## config.mk

```make
export PLATFORM = ihp-sg13g2
export DESIGN_NAME = bcd_2421_to_8421_seq
export DESIGN_NICKNAME = d
export VERILOG_FILES = /design/src/rtl/bcd_2421_to_8421_seq.sv
export SDC_FILE = /design/constraint.sdc
export NUM_CORES = 1
export LEC_CHECK = 0
export CELL_PAD_IN_SITES_DETAIL_PLACEMENT = 0
export CELL_PAD_IN_SITES_GLOBAL_PLACEMENT = 1
export CORE_AREA = 18 18 144 160
export DETAILED_ROUTE_END_ITERATION = 10
export DIE_AREA = 0 0 162 178
export DONT_BUFFER_PORTS = 1
export GPL_TIMING_DRIVEN = 0
export PLACE_DENSITY = 0.89
export SLEW_MARGIN = 30
export SYNTH_ARGS = -nofsm -noshare
export SYNTH_HDL_FRONTEND = slang
export SYNTH_SLANG_ARGS = --single-unit
```

## constraint.sdc

```tcl
create_clock -name clk -period 2.1 [get_ports clk]
set_clock_uncertainty 0.15 [all_clocks]
set_input_delay 0.105 -clock clk [delete_from_list [all_inputs] [get_ports clk]]
set_output_delay 0.105 -clock clk [all_outputs]
set_load 0.05 [all_outputs]
```

## src/rtl/bcd_2421_to_8421_seq.sv

```systemverilog
`default_nettype none
// +--------------------------------------------------------------------------+
// | Module : bcd_2421_to_8421_seq                                            |
// | Desc   : Serial 2421->8421 BCD and binary converter, one digit per cycle |
// |          behind a valid/ready handshake. BCD2421_ERRCHK_EN enables        |
// |          invalid-code flagging.                                          |
// | Rev    : 1.0 - initial release                                           |
// +--------------------------------------------------------------------------+
module bcd_2421_to_8421_seq #(
   parameter int NDIG = 4
) (
   input  logic              clk,
   input  logic              rst,
   input  logic              in_valid,
   output logic              in_ready,
   input  logic [4*NDIG-1:0] in_data,
   output logic              out_valid,
   input  logic              out_ready,
   output logic [4*NDIG-1:0] out_bcd,
   output logic [4*NDIG-1:0] out_bin,
   output logic              out_err
);

   localparam int         W        = 4 * NDIG;
   localparam logic [3:0] IDX_LAST = 4'(NDIG - 1);

   typedef enum logic [1:0] {
      IDLE = 2'd0,
      CONV = 2'd1,
      DONE = 2'd2
   } state_t;

   state_t       r_state;
   state_t       w_state_next;

   logic [W-1:0] r_word;
   logic [W-1:0] r_acc;
   logic [W-1:0] r_bcd;
   logic [W-1:0] r_out_bcd;
   logic [W-1:0] r_out_bin;
   logic [3:0]   r_idx;

   logic [3:0]   w_code;
   logic [3:0]   w_digit;
   logic [3:0]   w_nib;
   logic         w_last;
   logic         w_accept;
   logic [W-1:0] w_acc_next;
   logic [W-1:0] w_bcd_next;
   logic [W-1:0] w_bin_result;

   // Current digit is always the top nibble; the word shifts left as it is consumed.
   assign w_code     = r_word[W-1 -: 4];
   assign w_digit    = w_code[3] ? (w_code - 4'd6) : w_code;
   assign w_last     = (r_idx == IDX_LAST);
   assign w_accept   = in_ready && in_valid;
   assign w_acc_next = (r_acc << 3) + (r_acc << 1) + W'(w_digit);
   assign w_bcd_next = (r_bcd << 4) | W'(w_nib);

`ifdef BCD2421_ERRCHK_EN
   logic r_err;
   logic r_out_err;
   logic w_code_bad;
   logic w_err_any;

   assign w_code_bad   = (w_code >= 4'd5) && (w_code <= 4'd10);
   assign w_err_any    = r_err | w_code_bad;
   assign w_nib        = w_code_bad ? 4'hF : w_digit;
   assign w_bin_result = w_err_any ? '0 : w_acc_next;
   assign out_err      = r_out_err;

   always_ff @(posedge clk or posedge rst) begin
      if (rst) begin
         r_err     <= 1'b0;
         r_out_err <= 1'b0;
      end else if (w_accept) begin
         r_err <= 1'b0;
      end else if (r_state == CONV) begin
         r_err <= w_err_any;
         if (w_last) begin
            r_out_err <= w_err_any;
         end
      end
   end
`else
   assign w_nib        = w_digit;
   assign w_bin_result = w_acc_next;
   assign out_err      = 1'b0;
`endif

   always_ff @(posedge clk or posedge rst) begin
      if (rst) begin
         r_state <= IDLE;
      end else begin
         r_state <= w_state_next;
      end
   end

   always_comb begin
      w_state_next = r_state;
      in_ready     = 1'b0;
      out_valid    = 1'b0;
      case (r_state)
         IDLE: begin
            in_ready = 1'b1;
            if (in_valid) begin
               w_state_next = CONV;
            end
         end
         CONV: begin
            if (w_last) begin
               w_state_next = DONE;
            end
         end
         DONE: begin
            out_valid = 1'b1;
            if (out_ready) begin
               w_state_next = IDLE;
            end
         end
         default: w_state_next = IDLE;
      endcase
   end

   // Result registers load only on the final digit so no partial value is ever visible.
   always_ff @(posedge clk or posedge rst) begin
      if (rst) begin
         r_word    <= '0;
         r_acc     <= '0;
         r_bcd     <= '0;
         r_idx     <= '0;
         r_out_bcd <= '0;
         r_out_bin <= '0;
      end else if (w_accept) begin
         r_word <= in_data;
         r_acc  <= '0;
         r_bcd  <= '0;
         r_idx  <= '0;
      end else if (r_state == CONV) begin
         r_word <= r_word << 4;
         r_acc  <= w_acc_next;
         r_bcd  <= w_bcd_next;
         r_idx  <= r_idx + 4'd1;
         if (w_last) begin
            r_out_bcd <= w_bcd_next;
            r_out_bin <= w_bin_result;
         end
      end
   end

   assign out_bcd = r_out_bcd;
   assign out_bin = r_out_bin;

endmodule
`default_nettype wire

```

# == Word-level counts from Yosys, hierarchy flattened ==
# Cells that the tools add are included.
# totals
ff_bits,81
input_bits,20
output_inout_bits,35
wordCells,39
# op_classes
addsub,4
eq_ne,6
n_mux,15
bitwise_logic,2
n_reduce_logical,5
# op_table
operator,n
$mux 16,2
$mux 15,2
$mux 12,2
$add 16x16->16,1
$add 16x4->16,1
$or 16x4->16,1
$mux 4,3
$mux 2,3
$ne 2x2->1 const B,3
$pmux 2 s3,1
$reduce_and 3->1,2
$add 4x1->4 const B,1
$eq 4x2->1 const B,1
$sub 4x3->4 const B,1
$eq 2x1->1 const B,1
$eq 2x2->1 const B,1
$logic_not 2->1,1
$mux 1,2
$reduce_bool 2->1,1
$logic_and 1x1->1,1
$not 1->1,1

# == Longest topological paths before layout ==
# Gate-level depths: netlist of the first run.
# depth
ltp_word,5
depth_mapped,10
mapped_depth_nobuf,7

# == Worst setup path before layout of the first run ==
# No wires, ideal clock.
# synth_path
path_type,register -> register
from,reg r_state[0]
to,reg r_idx[0]
setup_time_ps,119
arrival_ps,1264
t_required_ps,1831
path_slack_ps,567
path_stages_with_launch,8
n_path_buf,3
period_less_slack_ps,1533
path_cell_list,dfrbpq_1 nor2_1 and2_1 buf_1 nor2_1 buf_1 buf_1 a21o_1
# synth_via
elab_chain_len,4
elab_cells_between_ends,6
cone_classes,1 x eq/ne; 2 x mux; 3 x reduce/logical
# synth_lines
element,line_no,source
start: declaration,33,state_t r_state;
start signal: assignment,95,r_state <= w_state_next;
$logic_not 2->1 (*),103,case (r_state)
$mux 1 (*),103,
named net in_ready,15,"output logic in_ready,"
$logic_and 1x1->1 (*),56,assign w_accept = in_ready && in_valid;
$mux 4 or $reduce_bool 2->1 (tied branches),-,
end signal: assignment,143,r_idx <= r_idx + 4'd1;
end: declaration,41,logic [3:0] r_idx;
# Mark *: on every way through the listed nets, which the timed path passes. The rest lies on a longest branch.
# A chain may end at the register's enable or synchronous reset.

# == Worst setup path in the final report of the first run ==
# layout_path
from,reg r_acc[2]
to,"reg r_out_bin[14], in the netlist out_bin[14]"
# layout_via
elab_chain_len,2
# layout_lines
element,line_no,source
start: declaration,37,logic [W-1:0] r_acc;
start signal: assignment,141,r_acc <= w_acc_next;
$add 16x16->16,57,assign w_acc_next = (r_acc << 3) + (r_acc << 1) + W'(w_digit);
$add 16x4->16,57,
end signal: assignment,146,r_out_bin <= w_bin_result;
end: declaration,40,logic [W-1:0] r_out_bin;
# Every way passes these cells.

==> flow_summary.ini, run 1 <==
[outcome]
run_status = finished with violations
failed_checks = max-fanout violations

[global_route]
grt_pass1_wl_um = 31280
antenna_found_initial = 0
overflow = 0
grt_max_degree = 17
metal2_usage_pct = 25.62
grt_pass1_vias = 4489
grtUsagemetal4_pct = 0.3496
grt_busiest_layer = Metal2
gr-usage-all-layers_pct = 9.546
use_metal3_pct = 13.71

[clocking]
cts_sinks = 79
clockRootBuffer = buf_8
ctsHtreeMaxLevel = 4
clk_latency_ns = 0.30
postCtsSetupBuffers = 0
numCtsBuffers = 17
clockBufferDepth = 2
clk_pin_slew_ns = 0.03
tritoncts = done

[worst_setup_path]
slowest_stage = a221oi_1
worst_setup_path_end_kind = register
arrival_ns = 1.96
max_stage_delay_ns = 0.27
criticalPathCategory = reg2reg
critPathMaxFanout = 8
crit_required_ns = 2.10
crit_family = compound AO/OA/AOI/OAI gates
cp-start-kind = register
path_buf_inv = 4
path_cells = buf_16 -> buf_1 -> inv_2 -> buf_1 -> o21ai_1 -> a22oi_1 -> nor2_1 -> a221oi_1 -> mux2_1 -> o21ai_1

[min_path]
worst_hold_path_type = in2reg

[layout]
diodes = 0
n_fill_cell = 934
area.growth.synth_to_final_pct = 17.67
layout.nets = 691
drive_gt1_share_pct = 6.866

[detailed_routing]
routed_wirelength_um = 19850
drtAntennaViolNets = 0
dr.pass1.iters = 5
drtIter0Drc = 398
via_per_inst = 6.966
vias = 4667
post-route-drc-count = 0
routedWlPerCell_um = 29.63

[placed_design]
io_buffers = 0
gp_congestion = 0.5358
place_hpwl_um = 15000

[power]
vdd_drop_max_uv = 22950
powerDensity_nw_per_um2 = 872.5
leakage_nw = 541.7

[synth]
netlist_instances = 573
syn_area_per_cell_sq_um = 14.95
netlist_area_sq_um = 8566
ys_seq_area_share_pct = 45.19
ys_ff_latch = 79
synth_nets = 593
synth_cell_type_count = 33
yosys_warnings = 1

[timing]
post-route-period-util_pct = 93.43
rsz0062_at_grt = no
setup_violations = 0
clock.fmax_ghz = 0.5097
final-hold-violation-count = 0
relSlewSlack_pct = 80.48
worst_pin_slew_ns = 0.4894
tns_ns = 0
drv_fanout = 1
min_period_ns = 1.962
whs_ns = 0.02491
maxSlewViolCount = 0

[floorplanning]
tap_cells = 0
die_width_um = 162
rows = 37
dieArea_sq_um = 28840
fp.coreArea_sq_um = 17590
start_util_pct = 48.70
die_h_um = 178
ios = 55

[flow_run]
maxCapViolCount = 0
-- what timing repair did --
action | 4_1_cts | 5_1_grt
gates resized for setup | 0 | 1
endpoints found under the setup margin | 0 | 8
hold endpoints to repair | 20 | 0
hold buffers | 20 | 0
-- worst register-to-register path: cells and delay by family (launching register included) --
kind / cells / stage delay (ns)
compound gates: 4 / 0.69
buf+inv: 4 / 0.45
flops: 1 / 0.20
mux: 1 / 0.26
simple gates: 1 / 0.08
-- final cells by class --
type,count,area (sq um),area share [%]
Clock buffer,17,749.3,7.435
Multi-Input combinational cell,412,3961,39.30
Tie cell,1,7.258,0.07201
Sequential cell,79,3870,38.40
Inverter,27,148.8,1.476
Buffer,54,582.4,5.779
Clock inverter,1,5.443,0.05401
Timing Repair Buffer,79,754.8,7.489
-- power breakdown --
part,switching (mW),internal (mW)
combinational,2.14,1.40
clock,0.492,1.14
sequential,0.654,2.97
total,3.29,5.51
-- per-stage QoR --
step           util, %  instance area [sq um]  worst slack (ns)  power, mW  instances
2_1_floorplan        -                   8566            0.2659      6.054        573
3_3_place_gp     48.70                   8566           -0.2155      6.749        573
3_5_place_dp     51.13                   8994           0.07712      7.052        632
4_1_cts          57.28                  10080           0.06671      8.753        670
5_1_grt          57.30                  10080           0.01085      9.262        670
6_report         57.30                  10080            0.1379      8.794        670
-- worst paths after layout --
path | cells past startpoint | startpoint | slack [ns] | end
max in group asynchronous | 5 | rst | 1.01 | r_word[12]
min in group asynchronous | 2 | rst | 0.10 | r_acc[6]
min reg2reg | 2 | r_word[12] | 0.14 | r_word[12]
max reg2reg | 10 | r_acc[2] | 0.14 | out_bin[14]
min | 4 | in_valid | 0.02 | r_word[7]
max | 10 | r_acc[2] | 0.14 | out_bin[14]
-- logic make-up after synthesis --
kind of cell	share of synthesized area (%)
buffers and inverters	8.537
DFF	45.19
and+or+nand+nor	21.54
xor gates and xnor gates	5.593
AOI/OAI and AO/OA	17.78
other	0.08474
muxes	1.271
-- layout by cell type (no fill, tap or decap), drive strengths merged, types with 6 or more instances in the layout --
cell type	instances
buf	130
nand3	41
a21o	12
dlygate4sd3	20
nor2b	13
a22oi	27
o21ai	87
xor2	9
inv	28
nand2b	14
a221oi	7
xnor2	24
and2	11
a21oi	20
nand2	83
nor3	9
mux2	6
nor2	29
dfrbpq	79
-- layer usage --
layer,vias up,wire [um]
Metal5,-,6
Metal4,2,1286
Metal3,223,8394
Metal2,2238,10170
Metal1,2204,-
-- cell usage after synthesis --
cell type | n | share of area [%]
a21o_1 | 12 | 1.8
a21oi_1 | 19 | 2.0
a21oi_2 | 1 | 0.17
a221oi_1 | 7 | 1.2
a22oi_1 | 27 | 3.4
and2_1 | 11 | 1.2
and3_1 | 4 | 0.59
buf_1 | 29 | 2.5
buf_16 | 1 | 0.53
buf_2 | 14 | 1.5
buf_4 | 4 | 0.68
buf_8 | 6 | 1.7
dfrbpq_1 | 79 | 45
inv_1 | 26 | 1.7
inv_2 | 1 | 0.085
mux2_1 | 6 | 1.3
nand2_1 | 82 | 6.9
nand2_2 | 1 | 0.13
nand2b_1 | 14 | 1.5
nand3_1 | 41 | 4.3
nand3b_1 | 3 | 0.44
nand4_1 | 3 | 0.38
nor2_1 | 29 | 2.5
nor2b_1 | 13 | 1.4
nor3_1 | 9 | 0.95
nor4_1 | 1 | 0.13
o21ai_1 | 87 | 9.2
or2_1 | 5 | 0.53
or3_1 | 3 | 0.44
or4_1 | 1 | 0.17
tielo | 1 | 0.085
xnor2_1 | 24 | 4.1
xor2_1 | 9 | 1.5
-- flip-flops by register name, summed over array words and instances, names as in the netlist --
signal and count:
out_bcd 16, r_bcd 11, out_bin 15, r_acc 15, r_idx 4, r_state 2, r_word 16
Power figures use the tool's default switching activity.
==> inputs of run 2 (changes only) <==
--- a/config.mk
+++ b/config.mk
@@ -13,6 +13,7 @@
 export DONT_BUFFER_PORTS = 1
 export GPL_TIMING_DRIVEN = 0
 export PLACE_DENSITY = 0.89
+export SETUP_SLACK_MARGIN = 0.15
 export SLEW_MARGIN = 30
 export SYNTH_ARGS = -nofsm -noshare
 export SYNTH_HDL_FRONTEND = slang
==> run 2 against run 1 <==
  * The flow still finishes with violations (max-fanout violations)
  * Die area stayed put
  * Routed wire length hardly changed
  * First-iteration DRC count is 5.0% lower
  * Flip-flop and latch count stayed put
  * Cell count is 0.75% higher
  * Critical endpoint unchanged
  * Critical path depth is 1 higher
  * Hold slack better by 0.0070 ns
  * Global-route usage hardly changed
  * Cell area is 0.59% higher
==> flow_summary.ini, run 2 (synthesis results as in run 1) <==
[outcome]
run_status = finished with violations
failed_checks = max-fanout violations

[placed_design]
place_hpwl_um = 15000
gp_congestion = 0.5358
io_buffers = 0
placed_cell_area_sq_um = 8994

[min_path]
min_from = in_valid
hold_path_depth = 4
worst_hold_path_type = in2reg
min_to = r_word[7]

[layout]
diodes = 0
design_area_sq_um = 10140
mostFrequentLayoutCells = 87 x buf_1, 87 x o21ai_1, 81 x nand2_1, 79 x dfrbpq_1, 41 x nand3_1
drive_gt1_share_pct = 8.148
layout.nets = 696
area.growth.synth_to_final_pct = 18.37

[floorplanning]
ios = 55
die_width_um = 162
die_h_um = 178
fp.coreArea_sq_um = 17590
tap_cells = 0
start_util_pct = 48.70
rows = 37
dieArea_sq_um = 28840

[timing]
drv_fanout = 1
worst_pin_slew_ns = 0.4853
whs_ns = 0.03186
clock.fmax_ghz = 0.5238
setup_violations = 0
relSlewSlack_pct = 80.65
maxSlewViolCount = 0
final-hold-violation-count = 0
min_period_ns = 1.909
post-route-period-util_pct = 90.90
rsz0062_at_grt = yes

[clocking]
clk_latency_ns = 0.29
cts_sinks = 79
numCtsBuffers = 17
ctsHtreeMaxLevel = 4
clockBufferDepth = 2
clk_pin_slew_ns = 0.03
clockRootBuffer = buf_8
tritoncts = done

[worst_setup_path]
path_cells = buf_16 -> buf_1 -> inv_2 -> buf_1 -> o21ai_1 -> a22oi_1 -> nor2_1 -> a221oi_1 -> buf_2 -> mux2_1 -> o21ai_1
slowest_stage = dfrbpq_1
worst_setup_path_end_kind = register
criticalPathCategory = reg2reg
critPathMaxFanout = 8
crit_required_ns = 2.10
path_buf_inv = 5
r2r_start = r_acc[2]
cp-start-kind = register
crit_family = compound AO/OA/AOI/OAI gates
reg2reg_to = out_bin[14]
r2r_slack_ns = 0.19
arrival_ns = 1.91
max_stage_delay_ns = 0.20
r2r_cells = 11

[power]
vdd_drop_max_uv = 22900
powerDensity_nw_per_um2 = 870.8
leakage_nw = 539.4

[detailed_routing]
drt-metal2-wl_um = 9961
dr_wl_metal4_um = 1513
drtIter0Drc = 378
vias = 4682
via_per_inst = 6.936
routedWlPerCell_um = 29.41
dr.pass1.iters = 5
metal3_length_um = 8366
routed_wirelength_um = 19850
drtAntennaViolNets = 0
post-route-drc-count = 0

[flow_run]
maxCapViolCount = 0

[global_route]
grt_pass1_vias = 4488
grt_max_degree = 17
grt_pass1_wl_um = 31300
overflow = 0
antenna_found_initial = 0
gr-usage-all-layers_pct = 9.550
## run 2: cell count changes in the layout (fill, tap and decap cells not counted)
cell and change:
buf_2 +6, buf_1 -1, inv_1 -1, inv_2 +1, nand2_1 -1, nand2_2 +1, nor3_1 -1, nor3_2 +1
## run 2: metal layers
metal   up-vias  GRT usage, %  share of wire (%)
Metal2     2214         25.63                 50
Metal3      249         13.71                 42
Metal4        2        0.3496                7.6
Metal5        -             0              0.045
Metal1     2217             -                  -
## run 2: stage by stage
stage / TNS, ns / std cells / utilization, % / power (mW) / worst slack, ns
after floorplan: 0 / 573 / - / 6.054 / 0.2659
after detailed placement: 0 / 632 / 51.13 / 7.052 / 0.07712
after CTS: 0 / 670 / 57.30 / 8.756 / 0.1748
after global routing: 0 / 675 / 57.64 / 9.308 / 0.1205
after global placement: -15.30 / 573 / 48.70 / 6.749 / -0.2155
final: 0 / 675 / 57.64 / 8.829 / 0.1910
## run 2: tightest hold or removal path, stage by stage
cell,delay [ns]
and2_1,0.06
buf_1,0.11
a22oi_1,0.11
nand2_1,0.06
## run 2: timing repair
item                                    in CTS  in global routing
resized for setup                            1                  8
cloned                                       0                  0
hold buffers                                20                  0
hold endpoints to repair                    20                  0
setup buffers                                0                  5
pin swaps                                    0                  4
endpoints found under the setup margin       8                 15
## run 2: worst max-delay path by stage
stage	from	to	slack, ns	depth (start not counted)
after floorplan	rst	out_bcd[0]	0.27	1
after global placement	rst	r_acc[5]	-0.22	1
after detailed placement	r_state[0]	r_idx[0]	0.08	9
after CTS	r_acc[2]	out_bin[14]	0.17	10
after global routing	r_acc[2]	out_bin[14]	0.12	11
final	r_acc[2]	out_bin[14]	0.19	11
## run 2: final cells by class
cell class / instances / area, sq um
fillers: 930 / 7450
repair buffers: 84 / 802.0
clock buffers: 17 / 749.3
inverters: 27 / 150.6
clock inverters: 1 / 5.443
flip-flops and latches: 79 / 3870
tie cells: 1 / 7.258
plain buffers: 54 / 582.4
multi-input cells: 412 / 3972
## run 2: power breakdown
part           switching, mW  total, mW  internal [mW]
registers              0.654       3.63           2.97
clock network          0.490       1.63           1.14
logic                   2.14       3.57           1.43
